**src/rtl/int_entry_unit.sv**
```systemverilog
// rtl/int_entry_unit.sv - interrupt entry/return sequencer with IE/EPC CSRs and vector-table write forwarding
module int_entry_unit #(
    parameter logic RESET_IE = 1'b0
) (
    input  logic        i_clk,
    input  logic        i_rst_n,
    input  logic        i_int,
    input  logic [31:0] i_vec_addr,
    output logic        o_ack,
    input  logic        i_retire,
    input  logic [31:0] i_pc_next,
    input  logic        i_reti,
    input  logic        i_csr_wr_en,
    input  logic [2:0]  i_csr_addr,
    input  logic [31:0] i_csr_wdata,
    output logic        o_hdl_wr_en,
    output logic [2:0]  o_hdl_addr,
    output logic [31:0] o_hdl_wr_port,
    output logic        o_redirect,
    output logic [31:0] o_redirect_pc,
    output logic        o_ie,
    output logic [31:0] o_epc,
    output logic        o_in_isr
);

    typedef enum logic [1:0] {
        S_IDLE    = 2'd0,
        S_PENDING = 2'd1,
        S_IN_ISR  = 2'd2
    } state_t;

    state_t      state_q;
    state_t      state_d;
    logic        ie_q;
    logic        pie_q;
    logic [31:0] epc_q;
    logic        entry;
    logic        ret;
    logic        csr_ie_wr;
    logic        csr_epc_wr;
    logic        csr_fwd_wr;

    // Next-state logic; entry and return are only taken on an instruction boundary.
    always_comb begin
        state_d    = state_q;
        entry      = 1'b0;
        ret        = 1'b0;
        csr_ie_wr  = i_csr_wr_en && (i_csr_addr == 3'd4);
        csr_epc_wr = i_csr_wr_en && (i_csr_addr == 3'd5);
        csr_fwd_wr = i_csr_wr_en && !i_csr_addr[2];
        case (state_q)
            S_IDLE: begin
                if (i_int && ie_q) begin
                    state_d = S_PENDING;
                end
            end
            S_PENDING: begin
                if (!(i_int && ie_q)) begin
                    state_d = S_IDLE;
                end else if (i_retire) begin
                    entry   = 1'b1;
                    state_d = S_IN_ISR;
                end
            end
            S_IN_ISR: begin
                // i_int is deliberately ignored here so handlers never nest.
                if (i_retire && i_reti) begin
                    ret     = 1'b1;
                    state_d = S_IDLE;
                end
            end
            default: state_d = S_IDLE;
        endcase
    end

    // State register.
    always_ff @(posedge i_clk or negedge i_rst_n) begin
        if (!i_rst_n) begin
            state_q <= S_IDLE;
        end else begin
            state_q <= state_d;
        end
    end

    // IE/PIE/EPC: entry beats any CSR write, return beats an IE write but not an EPC write.
    always_ff @(posedge i_clk or negedge i_rst_n) begin
        if (!i_rst_n) begin
            ie_q  <= RESET_IE;
            pie_q <= 1'b0;
            epc_q <= 32'd0;
        end else if (entry) begin
            epc_q <= i_pc_next;
            pie_q <= ie_q;
            ie_q  <= 1'b0;
        end else begin
            if (ret) begin
                ie_q <= pie_q;
            end else if (csr_ie_wr) begin
                ie_q <= i_csr_wdata[0];
            end
            if (csr_epc_wr) begin
                epc_q <= i_csr_wdata;
            end
        end
    end

    // Registered ack/redirect pulses; redirect target holds between pulses.
    always_ff @(posedge i_clk or negedge i_rst_n) begin
        if (!i_rst_n) begin
            o_ack         <= 1'b0;
            o_redirect    <= 1'b0;
            o_redirect_pc <= 32'd0;
        end else begin
            o_ack      <= entry;
            o_redirect <= entry || ret;
            if (entry) begin
                o_redirect_pc <= i_vec_addr;
            end else if (ret) begin
                o_redirect_pc <= epc_q;
            end
        end
    end

    // Forward vector-table CSR writes (addr 0-3) to the handler one cycle later.
    always_ff @(posedge i_clk or negedge i_rst_n) begin
        if (!i_rst_n) begin
            o_hdl_wr_en   <= 1'b0;
            o_hdl_addr    <= 3'd0;
            o_hdl_wr_port <= 32'd0;
        end else begin
            o_hdl_wr_en <= csr_fwd_wr;
            if (csr_fwd_wr) begin
                o_hdl_addr    <= i_csr_addr;
                o_hdl_wr_port <= i_csr_wdata;
            end
        end
    end

    assign o_ie     = ie_q;
    assign o_epc    = epc_q;
    assign o_in_isr = (state_q == S_IN_ISR);

endmodule

```
**config.mk**
```make
export PLATFORM = ihp-sg13g2
export DESIGN_NAME = int_entry_unit
export DESIGN_NICKNAME = d
export VERILOG_FILES = /design/src/rtl/int_entry_unit.sv
export SDC_FILE = /design/constraint.sdc
export NUM_CORES = 1
export LEC_CHECK = 0
export BUFFER_PORTS_ARGS = -buffer_cell sg13g2_buf_2
export CORE_AREA = 18 18 146 149
export DETAILED_ROUTE_END_ITERATION = 6
export DIE_AREA = 0 0 164 167
export PLACE_DENSITY = 0.9
export SLEW_MARGIN = 20
export SYNTH_ARGS = -nofsm -noshare
export SYNTH_HDL_FRONTEND = slang
export SYNTH_SLANG_ARGS = --single-unit
```
**constraint.sdc**
```tcl
create_clock -name i_clk -period 1.5 [get_ports i_clk]
set_input_delay 0.15 -clock i_clk [delete_from_list [all_inputs] [get_ports i_clk]]
set_output_delay 0.15 -clock i_clk [all_outputs]
set_load 0.02 [all_outputs]
```
**ihp-sg13g2_excerpts/config.mk**
```make
# From ihp-sg13g2/config.mk (excerpt)
# The design's config.mk overrides what is set with ?=.
export DONT_USE_CELLS += \
sg13g2_lgcp_1 \
sg13g2_sighold \
sg13g2_slgcp_1 \
sg13g2_dfrbp_2
export MIN_ROUTING_LAYER    ?= Metal2
export MAX_ROUTING_LAYER    ?= Metal5
```
**ihp-sg13g2_excerpts/tech.lef**
```lef
# From ihp-sg13g2/lef/sg13g2_tech.lef (excerpt)
LAYER Metal2
  TYPE ROUTING ;
  DIRECTION VERTICAL ;
  PITCH 0.48 ;
  WIDTH 0.20 ;
END Metal2
LAYER Metal3
  TYPE ROUTING ;
  DIRECTION HORIZONTAL ;
  PITCH 0.42 ;
  WIDTH 0.20 ;
END Metal3
LAYER Metal4
  TYPE ROUTING ;
  DIRECTION VERTICAL ;
  PITCH 0.48 ;
  WIDTH 0.20 ;
END Metal4
LAYER Metal5
  TYPE ROUTING ;
  DIRECTION HORIZONTAL ;
  PITCH 0.42 ;
  WIDTH 0.20 ;
END Metal5
# From ihp-sg13g2/lef/sg13g2_stdcell.lef (excerpt)
SITE CoreSite
  CLASS CORE ;
  SIZE 0.48 BY 3.78 ;
END CoreSite
```
**ihp-sg13g2_excerpts/setRC.tcl**
```tcl
# From ihp-sg13g2/setRC.tcl (excerpt)
# Resistance in kohm and capacitance in pF, per um of wire. Final timing uses extracted values instead.
set_layer_rc -layer Metal2 -resistance 2.53519E-03 -capacitance 1.69121E-04
set_layer_rc -layer Metal3 -resistance 1.54329E-03 -capacitance 1.82832E-04
set_layer_rc -layer Metal4 -resistance 6.31424E-04 -capacitance 1.66454E-04
set_layer_rc -layer Metal5 -resistance 6.84051E-04 -capacitance 8.57431E-05
set_wire_rc -signal -resistance 2.07259E-03 -capacitance 1.73072E-04
set_wire_rc -clock -resistance 2.48603E-03 -capacitance 1.44812E-04
```
**ihp-sg13g2_excerpts/cells.lib**
```liberty
/* Excerpt of the cell library that the flow read, with its values unchanged. It holds, for a
   selection of cell families, the type with the most instances after synthesis (run 1). It also
   covers part of the worst setup path after synthesis (run 1). Delay tables are given for some arcs
   of that path, cut to the rows and columns near its slews and loads. Of an arc's conditions, only
   those that set its delay on the path are kept. The other tables are samples, cut to their first
   index points. Everything else is left out. */
/* ihp-sg13g2/lib/sg13g2_stdcell_typ_1p20V_25C.lib */
library (sg13g2_stdcell_typ_1p20V_25C) {
  delay_model : table_lookup;
  capacitive_load_unit (1,pf);
  leakage_power_unit : "1pW";
  time_unit : "1ns";
  voltage_unit : "1V";
  input_threshold_pct_fall : 50;
  input_threshold_pct_rise : 50;
  nom_temperature : 25;
  nom_voltage : 1.2;
  output_threshold_pct_fall : 50;
  output_threshold_pct_rise : 50;
  slew_lower_threshold_pct_fall : 20;
  slew_lower_threshold_pct_rise : 20;
  slew_upper_threshold_pct_fall : 80;
  slew_upper_threshold_pct_rise : 80;
  operating_conditions (sg13g2_stdcell_typ_1p20V_25C) {
    process : 1;
    temperature : 25;
    voltage : 1.2;
  }
  power_lut_template (POWER_7x7ds1) {
    variable_1 : input_transition_time;
    variable_2 : total_output_net_capacitance;
  }
  lu_table_template (TIMING_DELAY_7x7ds1) {
    variable_1 : input_net_transition;
    variable_2 : total_output_net_capacitance;
  }
  power_lut_template (passive_POWER_7x1ds1) {
    variable_1 : input_transition_time;
  }
  cell (sg13g2_a22oi_1) {
    area : 10.8486;
    cell_leakage_power : 138.865;
    pin (Y) {
      direction : "output";
      function : "!((A1*A2)+(B1*B2))";
      max_capacitance : 0.3;
      timing () {
        related_pin : "A2";
        timing_sense : negative_unate;
        timing_type : combinational;
        when : "(A1 * B1)";
        cell_fall (TIMING_DELAY_7x7ds1) {
          index_1 ("0.0186, 0.0966, 0.174");
          index_2 ("0.001, 0.0234");
          values ( \
            "0.0483823, 0.143352", \
            "0.0785711, 0.180684", \
            "0.0991092, 0.213344" \
          );
        }
      }
    }
    pin (A1) {
      direction : "input";
      capacitance : 0.00310361;
    }
    pin (A2) {
      direction : "input";
      capacitance : 0.00309569;
    }
    pin (B1) {
      direction : "input";
      capacitance : 0.00303787;
    }
    pin (B2) {
      direction : "input";
      capacitance : 0.00301539;
    }
  }
  cell (sg13g2_buf_4) {
    area : 14.5152;
    pin (X) {
      direction : "output";
      function : "A";
      max_capacitance : 1.2;
      timing () {
        related_pin : "A";
        timing_sense : positive_unate;
        timing_type : combinational;
        cell_rise (TIMING_DELAY_7x7ds1) {
          index_1 ("0.0186, 0.0966, 0.174");
          index_2 ("0.001, 0.0936, 0.156");
          values ( \
            "0.0708627, 0.146472, 0.190494", \
            "0.112562, 0.189354, 0.233147", \
            "0.142069, 0.221334, 0.264958" \
          );
        }
      }
    }
    pin (A) {
      direction : "input";
      capacitance : 0.00370215;
    }
  }
  cell (sg13g2_dfrbpq_1) {
    area : 48.9888;
    cell_leakage_power : 510.516;
    pin (Q) {
      direction : "output";
      function : "IQ";
      max_capacitance : 0.3;
      timing () {
        related_pin : "CLK";
        timing_sense : non_unate;
        timing_type : rising_edge;
        cell_rise (TIMING_DELAY_7x7ds1) {
          index_1 ("0.0186, 0.0966");
          index_2 ("0.001, 0.0234, 0.039");
          values ( \
            "0.156312, 0.221556, 0.264872", \
            "0.193883, 0.259702, 0.303134" \
          );
        }
      }
    }
    pin (CLK) {
      direction : "input";
      capacitance : 0.00276968;
      internal_power () {
        rise_power (passive_POWER_7x1ds1) {
          index_1 ("0.0186, 0.0966, 0.174");
          values ( \
            "0.0110468, 0.0106605, 0.0106869" \
          );
        }
      }
    }
    pin (D) {
      direction : "input";
      capacitance : 0.00141962;
    }
    pin (RESET_B) {
      direction : "input";
      capacitance : 0.00508666;
    }
    ff (IQ,IQN) {
      clear : "RESET_B'";
      clocked_on : "CLK";
      next_state : "D";
    }
  }
  cell (sg13g2_inv_1) {
    area : 5.4432;
    cell_leakage_power : 63.0032;
    pin (Y) {
      direction : "output";
      function : "!(A)";
      max_capacitance : 0.3;
    }
    pin (A) {
      direction : "input";
      capacitance : 0.00286745;
    }
  }
  cell (sg13g2_inv_8) {
    area : 18.144;
    pin (Y) {
      direction : "output";
      function : "!(A)";
      max_capacitance : 2.4;
      timing () {
        related_pin : "A";
        timing_sense : negative_unate;
        timing_type : combinational;
        cell_rise (TIMING_DELAY_7x7ds1) {
          index_1 ("0.0186, 0.0966, 0.174");
          index_2 ("0.001, 0.1872");
          values ( \
            "0.0163317, 0.0846279", \
            "0.0300496, 0.127015", \
            "0.0366033, 0.160663" \
          );
        }
      }
    }
    pin (A) {
      direction : "input";
      capacitance : 0.0224507;
    }
  }
  cell (sg13g2_mux2_1) {
    area : 18.144;
    cell_leakage_power : 246.339;
    pin (X) {
      direction : "output";
      function : "(!S*A0)+(S*A1)";
      max_capacitance : 0.3;
      internal_power () {
        related_pin : "S";
        rise_power (POWER_7x7ds1) {
          index_1 ("0.0186, 0.0966, 0.174");
          index_2 ("0.001, 0.0234");
          values ( \
            "0.00907677, 0.00945737", \
            "0.00898543, 0.00934673", \
            "0.00895423, 0.00924473" \
          );
        }
      }
    }
    pin (A0) {
      direction : "input";
      capacitance : 0.00278055;
    }
    pin (A1) {
      direction : "input";
      capacitance : 0.00288461;
    }
    pin (S) {
      direction : "input";
      capacitance : 0.00505031;
    }
  }
  cell (sg13g2_nand3b_1) {
    area : 12.7008;
    pin (Y) {
      direction : "output";
      function : "!(!A_N*B*C)";
      max_capacitance : 0.3;
      timing () {
        related_pin : "B";
        timing_sense : negative_unate;
        timing_type : combinational;
        cell_fall (TIMING_DELAY_7x7ds1) {
          index_1 ("0.0186, 0.0966, 0.174");
          index_2 ("0.001, 0.0234, 0.039");
          values ( \
            "0.0562315, 0.19242, 0.285745", \
            "0.0810279, 0.225939, 0.319727", \
            "0.0980159, 0.25704, 0.352557" \
          );
        }
      }
    }
    pin (A_N) {
      direction : "input";
      capacitance : 0.00222256;
    }
    pin (B) {
      direction : "input";
      capacitance : 0.00297309;
    }
    pin (C) {
      direction : "input";
      capacitance : 0.00298984;
    }
  }
  cell (sg13g2_o21ai_1) {
    area : 9.072;
    cell_leakage_power : 126.64;
    pin (Y) {
      direction : "output";
      function : "!((A1+A2)*B1)";
      max_capacitance : 0.3;
      timing () {
        related_pin : "B1";
        timing_sense : negative_unate;
        timing_type : combinational;
        when : "(!A1 * A2)";
        cell_rise (TIMING_DELAY_7x7ds1) {
          index_1 ("0.0186, 0.0966, 0.174");
          index_2 ("0.001, 0.0234, 0.039");
          values ( \
            "0.0262113, 0.103863, 0.156151", \
            "0.049992, 0.147256, 0.200681", \
            "0.0625123, 0.18345, 0.241251" \
          );
        }
      }
    }
    pin (A1) {
      direction : "input";
      capacitance : 0.00337155;
    }
    pin (A2) {
      direction : "input";
      capacitance : 0.0033406;
    }
    pin (B1) {
      direction : "input";
      capacitance : 0.00320963;
    }
  }
  cell (sg13g2_or2_1) {
    area : 9.072;
    pin (X) {
      direction : "output";
      function : "(A+B)";
      max_capacitance : 0.3;
      timing () {
        related_pin : "A";
        timing_sense : positive_unate;
        timing_type : combinational;
        cell_fall (TIMING_DELAY_7x7ds1) {
          index_1 ("0.0186, 0.0966");
          index_2 ("0.001, 0.0234, 0.039");
          values ( \
            "0.0927283, 0.157376, 0.193404", \
            "0.122088, 0.187558, 0.223618" \
          );
        }
      }
    }
    pin (A) {
      direction : "input";
      capacitance : 0.00246875;
    }
    pin (B) {
      direction : "input";
      capacitance : 0.00229712;
    }
  }
}
```
# [Use of the excerpt's cells after synthesis (run 1)]
[synth_cells_by_type] cell_type="dfrbpq_1" count=106 area_um2=5192.8
[synth_cells_by_type] cell_type="mux2_1" count=96 area_um2=1741.8
[synth_cells_by_type] cell_type="inv_1" count=35 area_um2=190.5
[synth_cells_by_type] cell_type="o21ai_1" count=34 area_um2=308.4
[synth_cells_by_type] cell_type="a22oi_1" count=32 area_um2=347.2
[synth_cells_by_type] cell_type="buf_4" count=3 area_um2=43.5
[synth_cells_by_type] cell_type="nand3b_1" count=2 area_um2=25.4
[synth_cells_by_type] cell_type="inv_8" count=1 area_um2=18.1
[synth_cells_by_type] cell_type="or2_1" count=1 area_um2=9.1
[synth_cells_by_type] cell_type="types not in the excerpt (14)" count=36 area_um2=602.4
[synth_cells_by_type] cell_type="total" count=346 area_um2=8479.3

# [Slew, load and delay along the worst setup path after synthesis (run 1)]
# Ideal clock, no wire load.
[synth_path_start] path_kind="reg-to-reg" launch_clk_at_ns=0.0000
[synth_arcs] cell_type="dfrbpq_1" arc="CLK to Q" edge_in_out="rise to rise" input_transition_ns=0.0000 output_load_pF=0.0260 cell_delay_ns=0.2197
[synth_arcs] cell_type="nand3b_1" arc="B to Y" edge_in_out="rise to fall" input_transition_ns=0.1135 output_load_pF=0.0053 cell_delay_ns=0.1133
[synth_arcs] cell_type="or2_1" arc="A to X" edge_in_out="fall to fall" input_transition_ns=0.0802 output_load_pF=0.0084 cell_delay_ns=0.1376
[synth_arcs] cell_type="buf_8" arc="A to X" edge_in_out="fall to fall" input_transition_ns=0.0441 output_load_pF=0.0728 cell_delay_ns=0.1006
[synth_arcs] cell_type="inv_8" arc="A to Y" edge_in_out="fall to rise" input_transition_ns=0.0431 output_load_pF=0.0290 cell_delay_ns=0.0323
[synth_arcs] cell_type="buf_4" arc="A to X" edge_in_out="rise to rise" input_transition_ns=0.0266 output_load_pF=0.0315 cell_delay_ns=0.1001
[synth_arcs] cell_type="a22oi_1" arc="A2 to Y" edge_in_out="rise to fall" input_transition_ns=0.0483 output_load_pF=0.0031 cell_delay_ns=0.0691
[synth_arcs] cell_type="o21ai_1" arc="B1 to Y" edge_in_out="fall to rise" input_transition_ns=0.0631 output_load_pF=0.0014 cell_delay_ns=0.0414
[synth_path_end] arrival_time_ns=0.8141 t_required_ns=1.3736 setup_slack_ns=0.5595

==> impl_metrics.toml, run 1 <==
[run_status]
outcome = "finished, violations left"
violations_in_the_final_reports = "max-fanout violations"

[timing]
worst-slew-pin-transition_ns = 0.286
final.setup.tns_ns = 0
final-hold-violation-count = 0
fanout_violations = 1
period_minus_slack_ns = 1.27
max_freq_mhz = 786
worst_clock_skew_ns = 0.00463
setup_viol = 0
timing.max_slew.rel_slack_pct = 88.6
final_min_period_over_clock_period_pct = 84.8
worst_hold_slack_ns = 0.0209
report.final.slew_viol_count = 0
grt_setup_unrepaired = "false"

[finish]
final_cell_mix = "sg13g2_buf_2 (215), sg13g2_dfrbpq_1 (106), sg13g2_mux2_1 (96), sg13g2_dlygate4sd3_1 (58), sg13g2_inv_1 (41)"
post_route_cells_drive_above_1_share_pct = 36.5
antenna-diode-count = 0
layout-area-overhead-vs-synth_pct = 38.2
most_frequent_standard_cell_in_the_layout_excluding_fill_and_tap_cells = "sg13g2_buf_2"
finish.net_count = 766
final_design_area_no_fill_sq_um = 11700

[route]
drt-total-wl_um = 23300
routed_wire_length_per_instance_um = 35.1
first_pass_iters = 4
drt_first_iter_violations = 293
remaining_drc_errors = 0
route.vias.total = 4064
routed_via_density = 6.11
drt.antenna.violating_nets = 0

[die]
die_height_um = 167
die_width_um = 164
core_area_sq_um = 16400
pin_count = 209
initial_core_util_pct = 51.7
core.rowCount = 34
tap_cells = 0
die_area_sq_um = 27400

[hold_path]
worst_hold_path.num_cells = 3
min_path_type = "input pin to flip-flop"

[synthesis]
yosysUniqueCellTypes = 23
syn_area_per_cell_sq_um = 24.5
synth.yosys.seq_area_share_pct = 61.2
post_synthesis_instance_area_sq_um = 8480
synth_compound_area_share_pct = 7.99
main_combinational_cell_family_by_area_after_synthesis = "multiplexers"
synth_cells = 346
yosys_most_used_dff = "sg13g2_dfrbpq_1"
ys_warn_count = 1
synth-simple-area-share_pct = 1.93
yosys_register_bits = 106
synth-xor-area-share_pct = 0
post_synth_mux_area_share_pct = 21.0
mappedNetlistNets = 451

[clock_network]
worst_skew_pair_later_pin_latency_ns = 0.34
tritoncts_num_sinks = 106
clk_pin_slew_ns = 0.04
cts_max_level = 4
cts-buffers-inserted = 17
cts_root_buffer = "sg13g2_buf_4"
cts_setup_buffers = 0
cts_tree = "built"
clock_tree.buffer_depth = 2

[grt]
vias_in_the_first_global_route = 4049
initial_antenna_violation_count = 0
grt-ovfl-total = 0
grt_max_degree = 17
grtUsageTotal_pct = 10.6
grt_first_pass_wirelength_um = 31700

[placement]
total_cell_area_at_the_placement_stage_sq_um = 10300
globalplace.congestion = 0.586
placement.io_buffers = 208
dpl.hpwl_um = 17300

[critical_path]
critPathCaptureType = "flip-flop"
critical_path_arrival_ns = 1.48
timing.critical_path.fanout_max = 8
crit_required_ns = 1.71
rr_worst_depth = 6
crit_type = "flip-flop to flip-flop"
crit_path_start_kind = "flip-flop"

[flow_run]
timing.max_cap.violations = 0

[power_and_ir_drop]
vdd_ir_drop_max_mv = 18.1
power_density_nw_per_um2 = 845
leakagePower_nw = 409
-- where the power goes --
group,internal [mW],switching (mW)
logic,1.32,1.41
registers,5.18,0.491
clock network,0.817,0.686
total,7.32,2.58
-- through the flow --
step / cells / power, mW / setup WS, ns / util, %
after floorplan: 346 / 7.02 / 0.559 / -
after global placement: 584 / 8.13 / 0.323 / 63.1
after detailed placement: 584 / 8.26 / 0.244 / 63.1
after CTS: 626 / 9.79 / 0.230 / 67.5
after global routing: 665 / 10.3 / 0.129 / 71.4
final: 665 / 9.90 / 0.228 / 71.4
-- per-layer routing --
metal   GRT usage (%)  wire length, um  up-vias
Metal1              -                -     1939
Metal2           27.0            12700     1963
Metal3           16.1             9810      158
Metal4          0.245              857        4
Metal5              0               18        -
-- flip-flops by register name, summed over array words and instances, names as in the netlist --
register	cells
state_q	2
o_redirect	1
o_ie	1
pie_q	1
o_hdl_addr	3
o_ack	1
o_hdl_wr_port	32
o_redirect_pc	32
o_hdl_wr_en	1
o_epc	32
-- cell type report --
class	count	area [sq um]
Inverter	36	209
Clock buffer	17	392
Sequential cell	106	5190
Multi-Input combinational cell	182	2620
Fill cell	645	4690
Clock inverter	6	32.7
Timing Repair Buffer	318	3270
-- kinds of logic (layout without fill, tap and decap cells) --
logic type | Yosys count | in the layout
flip-flops | 106 | 106
AND/OR/NAND/NOR | 16 | 16
AO/OA/AOI/OAI | 68 | 68
buffers and inverters | 58 | 377
multiplexers | 98 | 98
-- what timing repair did --
item                      in CTS  in global routing
hold buffers                  19                 39
resized for setup              0                  0
hold endpoints to repair      19                 39
-- synth_stat cells (all sizes together) (2+ instances only) --
master | instances | area share [%]
a22oi | 32 | 4.1
and3 | 2 | 0.30
buf | 22 | 5.4
dfrbpq | 106 | 61
inv | 36 | 2.5
mux2 | 98 | 21
nand2 | 4 | 0.39
nand2b | 2 | 0.21
nand3b | 2 | 0.30
nor2b | 3 | 0.41
o21ai | 34 | 3.6
-- worst max-delay path: stages, from the launching register on --
cell	delay, ns
sg13g2_dfrbpq_1	0.19
sg13g2_nor2b_2	0.14
sg13g2_nand3_1	0.19
sg13g2_nand2_2	0.18
sg13g2_buf_2	0.18
sg13g2_buf_2	0.16
sg13g2_o21ai_1	0.09
-- worst paths after layout --
kind	startpoint	to	slack [ns]
max	state_q[1]$_DFFE_PN0P_	o_redirect_pc[21]$_DFFE_PN0P_	0.23
min	i_vec_addr[1]	o_redirect_pc[1]$_DFFE_PN0P_	0.02
max reg2reg	state_q[1]$_DFFE_PN0P_	o_redirect_pc[21]$_DFFE_PN0P_	0.23
min reg2reg	o_hdl_addr[2]$_DFFE_PN0P_	o_hdl_addr[2]$_DFFE_PN0P_	0.28
max in group asynchronous	i_rst_n	o_redirect_pc[17]$_DFFE_PN0P_	0.92
min in group asynchronous	i_rst_n	o_redirect_pc[3]$_DFFE_PN0P_	0.06
Power figures use the tool's default switching activity.
==> inputs of run 2 (changes only) <==
--- a/config.mk
+++ b/config.mk
@@ -6,10 +6,10 @@
 export NUM_CORES = 1
 export LEC_CHECK = 0
 export BUFFER_PORTS_ARGS = -buffer_cell sg13g2_buf_2
-export CORE_AREA = 18 18 146 149
+export CORE_AREA = 18 18 151 154
 export DETAILED_ROUTE_END_ITERATION = 6
-export DIE_AREA = 0 0 164 167
-export PLACE_DENSITY = 0.9
+export DIE_AREA = 0 0 169 172
+export PLACE_DENSITY = 0.84
 export SLEW_MARGIN = 20
 export SYNTH_ARGS = -nofsm -noshare
 export SYNTH_HDL_FRONTEND = slang
==> constraint.sdc (replaced) <==
create_clock -name i_clk -period 1.25 [get_ports i_clk]
set_input_delay 0.125 -clock i_clk [delete_from_list [all_inputs] [get_ports i_clk]]
set_output_delay 0.125 -clock i_clk [all_outputs]
set_load 0.02 [all_outputs]
==> impl_metrics.toml, run 2 (same netlist as run 1, synthesis figures left out) <==
[placement]
placement.io_buffers = 208
dpl.hpwl_um = 16800
total_cell_area_at_the_placement_stage_sq_um = 10400
globalplace.congestion = 0.567
place.detailed.instances = 585
placement_setup_slack_ns = 0.0139

[clock_network]
clk_pin_slew_ns = 0.04
cts_setup_buffers = 0
cts-buffers-inserted = 17
tritoncts_num_sinks = 106
clock_tree.buffer_depth = 2
worst_skew_pair_later_pin_latency_ns = 0.34
cts_root_buffer = "sg13g2_buf_4"
cts_max_level = 4
cts_tree = "built"

[power_and_ir_drop]
internal-power_mw = 8.85
power.share.clock_pct = 15.0
swShare_pct = 25.7
power.total_mw = 11.9
net-switching-power_mw = 3.07
share_comb_of_total_power_pct = 28.1
power_density_nw_per_um2 = 965
leakagePower_nw = 447
vdd_ir_drop_max_mv = 12.1
share_seq_of_total_power_pct = 56.9

[timing]
max_freq_mhz = 853
worst_hold_slack_ns = 0.0241
minimum_setup_slack_in_the_final_design_ns = 0.0771
fanout_violations = 1
timing.max_slew.rel_slack_pct = 89.6
setup_viol = 0
grt_setup_unrepaired = "false"
report.final.slew_viol_count = 0
final-hold-violation-count = 0
worst_clock_skew_ns = 0.00700
final.setup.tns_ns = 0
final_min_period_over_clock_period_pct = 93.8
period_minus_slack_ns = 1.17
worst-slew-pin-transition_ns = 0.261

[finish]
finish.net_count = 803
most_frequent_standard_cell_in_the_layout_excluding_fill_and_tap_cells = "sg13g2_buf_2"
finalNonFillerCells = 702
layout-area-overhead-vs-synth_pct = 45.7
multiInputGateArea_sq_um = 2620
final_design_area_no_fill_sq_um = 12400
antenna-diode-count = 0
ff_latch_area_sq_um = 5190
n_fill_cell = 730
final_cell_mix = "sg13g2_buf_2 (218), sg13g2_dfrbpq_1 (106), sg13g2_mux2_1 (96), sg13g2_dlygate4sd3_1 (94), sg13g2_inv_1 (41)"
post_route_cells_drive_above_1_share_pct = 35.5
final_core_util_pct = 70.5

[hold_path]
worst_hold_path.num_cells = 3
min_path_type = "input pin to flip-flop"

[critical_path]
critical_path.slowest_cell = "sg13g2_dlygate4sd3_1"
critical_path.cell_chain = "dlygate4sd3_1, buf_2, nand3b_1, or2_1, nand2_2, buf_8, buf_8, o21ai_1"
rr_worst_depth = 6
critPathCaptureType = "flip-flop"
critPathMaxStageDelay_ns = 0.36
timing.critical_path.fanout_max = 8
crit_path_start_kind = "input pin"
crit_path_frequent_cell = "sg13g2_buf_8"
crit_required_ns = 1.45
critical_path_arrival_ns = 1.37
crit_type = "input pin to flip-flop"

[grt]
vias_in_the_first_global_route = 4309
initial_antenna_violation_count = 0
grt_max_degree = 17
grtUsageTotal_pct = 11.3
grt-ovfl-total = 0
grt_first_pass_wirelength_um = 35200

[route]
drt-total-wl_um = 24500
drt_first_iter_violations = 277
route.vias.total = 4208
drt.antenna.violating_nets = 0
remaining_drc_errors = 0
topRoutingLayerUsed = "Metal4"
route.layer.metal2.wl_um = 13300
metal4_wirelength_um = 1600
detailroute.wirelength.metal3_um = 9610
routed_wire_length_per_instance_um = 34.8
routed_via_density = 5.99
first_pass_iters = 5

[run_status]
violations_in_the_final_reports = "max-fanout violations"
outcome = "finished, violations left"

[die]
pin_count = 209
initial_core_util_pct = 48.4
core_area_sq_um = 17500
die_area_sq_um = 29100
tap_cells = 0
die_width_um = 169
die_height_um = 172
core.rowCount = 35

[flow_run]
timing.max_cap.violations = 0
run 2: cell count changes in the layout (fill, tap and decap cells not counted):
cell                  change
sg13g2_dlygate4sd3_1     +36
sg13g2_and3_1             -2
sg13g2_buf_8              +3
sg13g2_buf_2              +3
sg13g2_buf_4              -2
sg13g2_buf_1              -3
sg13g2_and3_2             +2
run 2: final timing paths:
kind                            slack (ns)                       endpoint                       from
worst max-delay path                  0.08  o_redirect_pc[18]$_DFFE_PN0P_                      i_int
worst min-delay path                  0.02  o_redirect_pc[29]$_DFFE_PN0P_             i_vec_addr[29]
worst max register to register        0.08  o_redirect_pc[18]$_DFFE_PN0P_     state_q[1]$_DFFE_PN0P_
worst min register to register        0.28      o_hdl_addr[2]$_DFFE_PN0P_  o_hdl_addr[2]$_DFFE_PN0P_
max in group asynchronous             0.64  o_hdl_wr_port[10]$_DFFE_PN0P_                    i_rst_n
min in group asynchronous             0.18          o_epc[21]$_DFFE_PN0P_                    i_rst_n
run 2: cell type report:
| type | instances | area share (%) |
|---|---|---|
| Inverter | 36 | 1.69 |
| Clock buffer | 17 | 3.17 |
| Timing Repair Buffer | 355 | 31.6 |
| Clock inverter | 6 | 0.264 |
| Multi-Input combinational cell | 182 | 21.2 |
| Sequential cell | 106 | 42.0 |
run 2: power by group through the flow:
stage          logic (mW)  clock network [mW]  registers, mW
2_1_floorplan        1.09                   0           7.33
5_1_grt              3.56                1.95           6.87
4_1_cts              3.32                1.82           6.76
3_5_place_dp         3.13                   0           6.79
3_3_place_gp         3.02                   0           6.75
6_report             3.35                1.79           6.78
run 2: metal layers:
layer	vias to the layer above	global-route usage (%)
Metal1	2020	-
Metal2	1991	30.9
Metal3	197	15.2
Metal4	0	1.24
Metal5	-	0
run 2: repair_timing:
| item | in CTS | in global routing |
|---|---|---|
| resized for setup | 0 | 2 |
| hold endpoints to repair | 94 | 0 |
| hold buffers | 94 | 0 |
| setup endpoints to repair | 0 | 11 |
run 2: critical path, delay by kind of cell:
family / cells / cell delay (ns)
AO/OA/AOI/OAI: 1 / 0.12
AND/OR/NAND/NOR: 3 / 0.45
buffers and inverters: 4 / 0.68
==> inputs of run 3 (changes only) <==
--- a/config.mk
+++ b/config.mk
@@ -9,7 +9,8 @@
 export CORE_AREA = 18 18 151 154
 export DETAILED_ROUTE_END_ITERATION = 6
 export DIE_AREA = 0 0 169 172
-export PLACE_DENSITY = 0.84
+export PLACE_DENSITY = 0.87
+export SETUP_SLACK_MARGIN = 0.4
 export SLEW_MARGIN = 20
 export SYNTH_ARGS = -nofsm -noshare
 export SYNTH_HDL_FRONTEND = slang
==> impl_metrics.toml, run 3 (same netlist as run 1, synthesis figures left out) <==
[run_status]
outcome = "finished, violations left"
violations_in_the_final_reports = "max-fanout violations"

[die]
initial_core_util_pct = 48.4
tap_cells = 0
core.rowCount = 35
die_area_sq_um = 29100
die_width_um = 169
pin_count = 209
core_area_sq_um = 17500
die_height_um = 172

[route]
detailroute.wirelength.metal3_um = 9900
route.layer.metal2.wl_um = 14400
first_pass_iters = 4
drt.antenna.violating_nets = 0
metal4_wirelength_um = 1550
routed_wire_length_per_instance_um = 34.4
remaining_drc_errors = 0
drt_first_iter_violations = 294
route.vias.total = 4401
drt-total-wl_um = 25900
routed_via_density = 5.84

[clock_network]
cts_max_level = 4
tritoncts_num_sinks = 106
cts_tree = "built"
clk_pin_slew_ns = 0.04
cts_root_buffer = "sg13g2_buf_4"
cts-buffers-inserted = 17
worst_skew_pair_later_pin_latency_ns = 0.35
clock_tree.buffer_depth = 2

[critical_path]
crit_type = "flip-flop to flip-flop"
critical_path_arrival_ns = 1.41
cp_top_family = "buffers and inverters"
critPathCaptureType = "flip-flop"
critPathBufInv = 10
crit_path_start_kind = "flip-flop"
rr_worst_depth = 12
crit_path_frequent_cell = "sg13g2_buf_1"
r2r_end = "state_q[0]$_DFFE_PN0P_"
r2r_setup_slack_ns = 0.06
critical_path.cell_chain = "nand3b_1, buf_1, buf_1, buf_1, buf_1, buf_1, buf_1, buf_1, buf_1, buf_1, buf_1, nor2b_1"
reg2reg_from = "state_q[1]$_DFFE_PN0P_"
critical_path.slowest_cell = "sg13g2_dfrbpq_2"
crit_required_ns = 1.47
timing.critical_path.fanout_max = 2
critPathMaxStageDelay_ns = 0.19

[finish]
post_route_cells_drive_above_1_share_pct = 40.4
layout-area-overhead-vs-synth_pct = 63.9
final_cell_mix = "sg13g2_buf_2 (207), sg13g2_mux2_1 (96), sg13g2_dlygate4sd3_1 (93), sg13g2_dfrbpq_1 (89), sg13g2_buf_8 (52)"
most_frequent_standard_cell_in_the_layout_excluding_fill_and_tap_cells = "sg13g2_buf_2"
finish.net_count = 845
antenna-diode-count = 0
finalNonFillerCells = 753

[flow_run]
timing.max_cap.violations = 0

[grt]
grt-ovfl-total = 0
initial_antenna_violation_count = 0
vias_in_the_first_global_route = 4474
grt_max_degree = 17
grtUsageTotal_pct = 11.5
grt_first_pass_wirelength_um = 36400

[timing]
timing.max_slew.rel_slack_pct = 90.0
report.final.slew_viol_count = 0
period_minus_slack_ns = 1.19
worst_clock_skew_ns = 0.00545
setup_viol = 0
max_freq_mhz = 838
fanout_violations = 1
worst_hold_slack_ns = 0.0228
final_min_period_over_clock_period_pct = 95.4
final-hold-violation-count = 0
worst-slew-pin-transition_ns = 0.252
grt_setup_unrepaired = "true"

[hold_path]
worst_hold_path.num_cells = 3
holdPathEnd = "o_redirect_pc[1]$_DFFE_PN0P_"
min_path_type = "input pin to flip-flop"
min-delay-start = "i_vec_addr[1]"

[placement]
place.detailed.instances = 585
globalplace.congestion = 0.595
placement.io_buffers = 208
dpl.hpwl_um = 17000

[power_and_ir_drop]
power_density_nw_per_um2 = 916
vdd_ir_drop_max_mv = 16.1
leakagePower_nw = 406
[run 3: power breakdown]
group	internal, mW	switching [mW]
combinational	2.12	1.78
sequential	6.27	0.606
clock	1.06	0.888
total	9.45	3.28
[run 3: routing by layer]
| metal | track usage (%) | part of all wire, % |
|---|---|---|
| Metal4 | 1.37 | 6.0 |
| Metal5 | 0 | 0.039 |
| Metal3 | 15.3 | 38 |
| Metal2 | 31.7 | 56 |
[run 3: worst max-delay path by stage]
stage                           start                            end  slack, ns  depth (start not counted)
6_report       state_q[1]$_DFFE_PN0P_         state_q[0]$_DFFE_PN0P_       0.06                         12
2_1_floorplan        o_ie$_DFFE_PN0P_  o_redirect_pc[10]$_DFFE_PN0P_       0.36                          6
3_5_place_dp   state_q[1]$_DFFE_PN0P_  o_redirect_pc[30]$_DFFE_PN0P_       0.09                          8
4_1_cts        state_q[1]$_DFFE_PN0P_         state_q[0]$_DFFE_PN0P_       0.19                         12
3_3_place_gp   state_q[1]$_DFFE_PN0P_  o_redirect_pc[12]$_DFFE_PN0P_       0.16                          5
5_1_grt        state_q[1]$_DFFE_PN0P_         state_q[0]$_DFFE_PN0P_     -0.009                         12
[run 3: worst reg2reg max path, delay by kind of cell (launching register included)]
kind | cells | stage delay (ns)
buffers and inverters | 10 | 0.70
flip-flops | 1 | 0.19
AND/OR/NAND/NOR | 2 | 0.19
[run 3: stage by stage]
| step | TNS (ns) | util [%] | power [mW] | worst slack (ns) | instance area [sq um] |
|---|---|---|---|---|---|
| floorplan | 0 | - | 8.45 | 0.360 | 8570 |
| global placement | 0 | 59.8 | 9.78 | 0.159 | 10500 |
| detailed placement | 0 | 59.8 | 9.93 | 0.0906 | 10500 |
| CTS | 0 | 76.4 | 12.3 | 0.188 | 13400 |
| global route | -0.00875 | 79.3 | 13.2 | -0.00875 | 13900 |
| finish | 0 | 79.3 | 12.7 | 0.0573 | 13900 |
[run 3: what timing repair did]
item,CTS,global route
cloned,0,0
endpoints found under the setup margin,67,87
endpoints found under the hold margin,91,2
pin swaps,24,27
setup buffers,33,10
resized for setup,72,43
hold buffers,91,2
[run 3: cell type report]
type | instances | area (sq um)
timing repair buffer | 397 | 5360
sequential | 106 | 5220
fill | 560 | 3620
multi-input combinational | 182 | 2620
clock buffer | 26 | 457
inverter | 36 | 209
clock inverter | 6 | 32.7
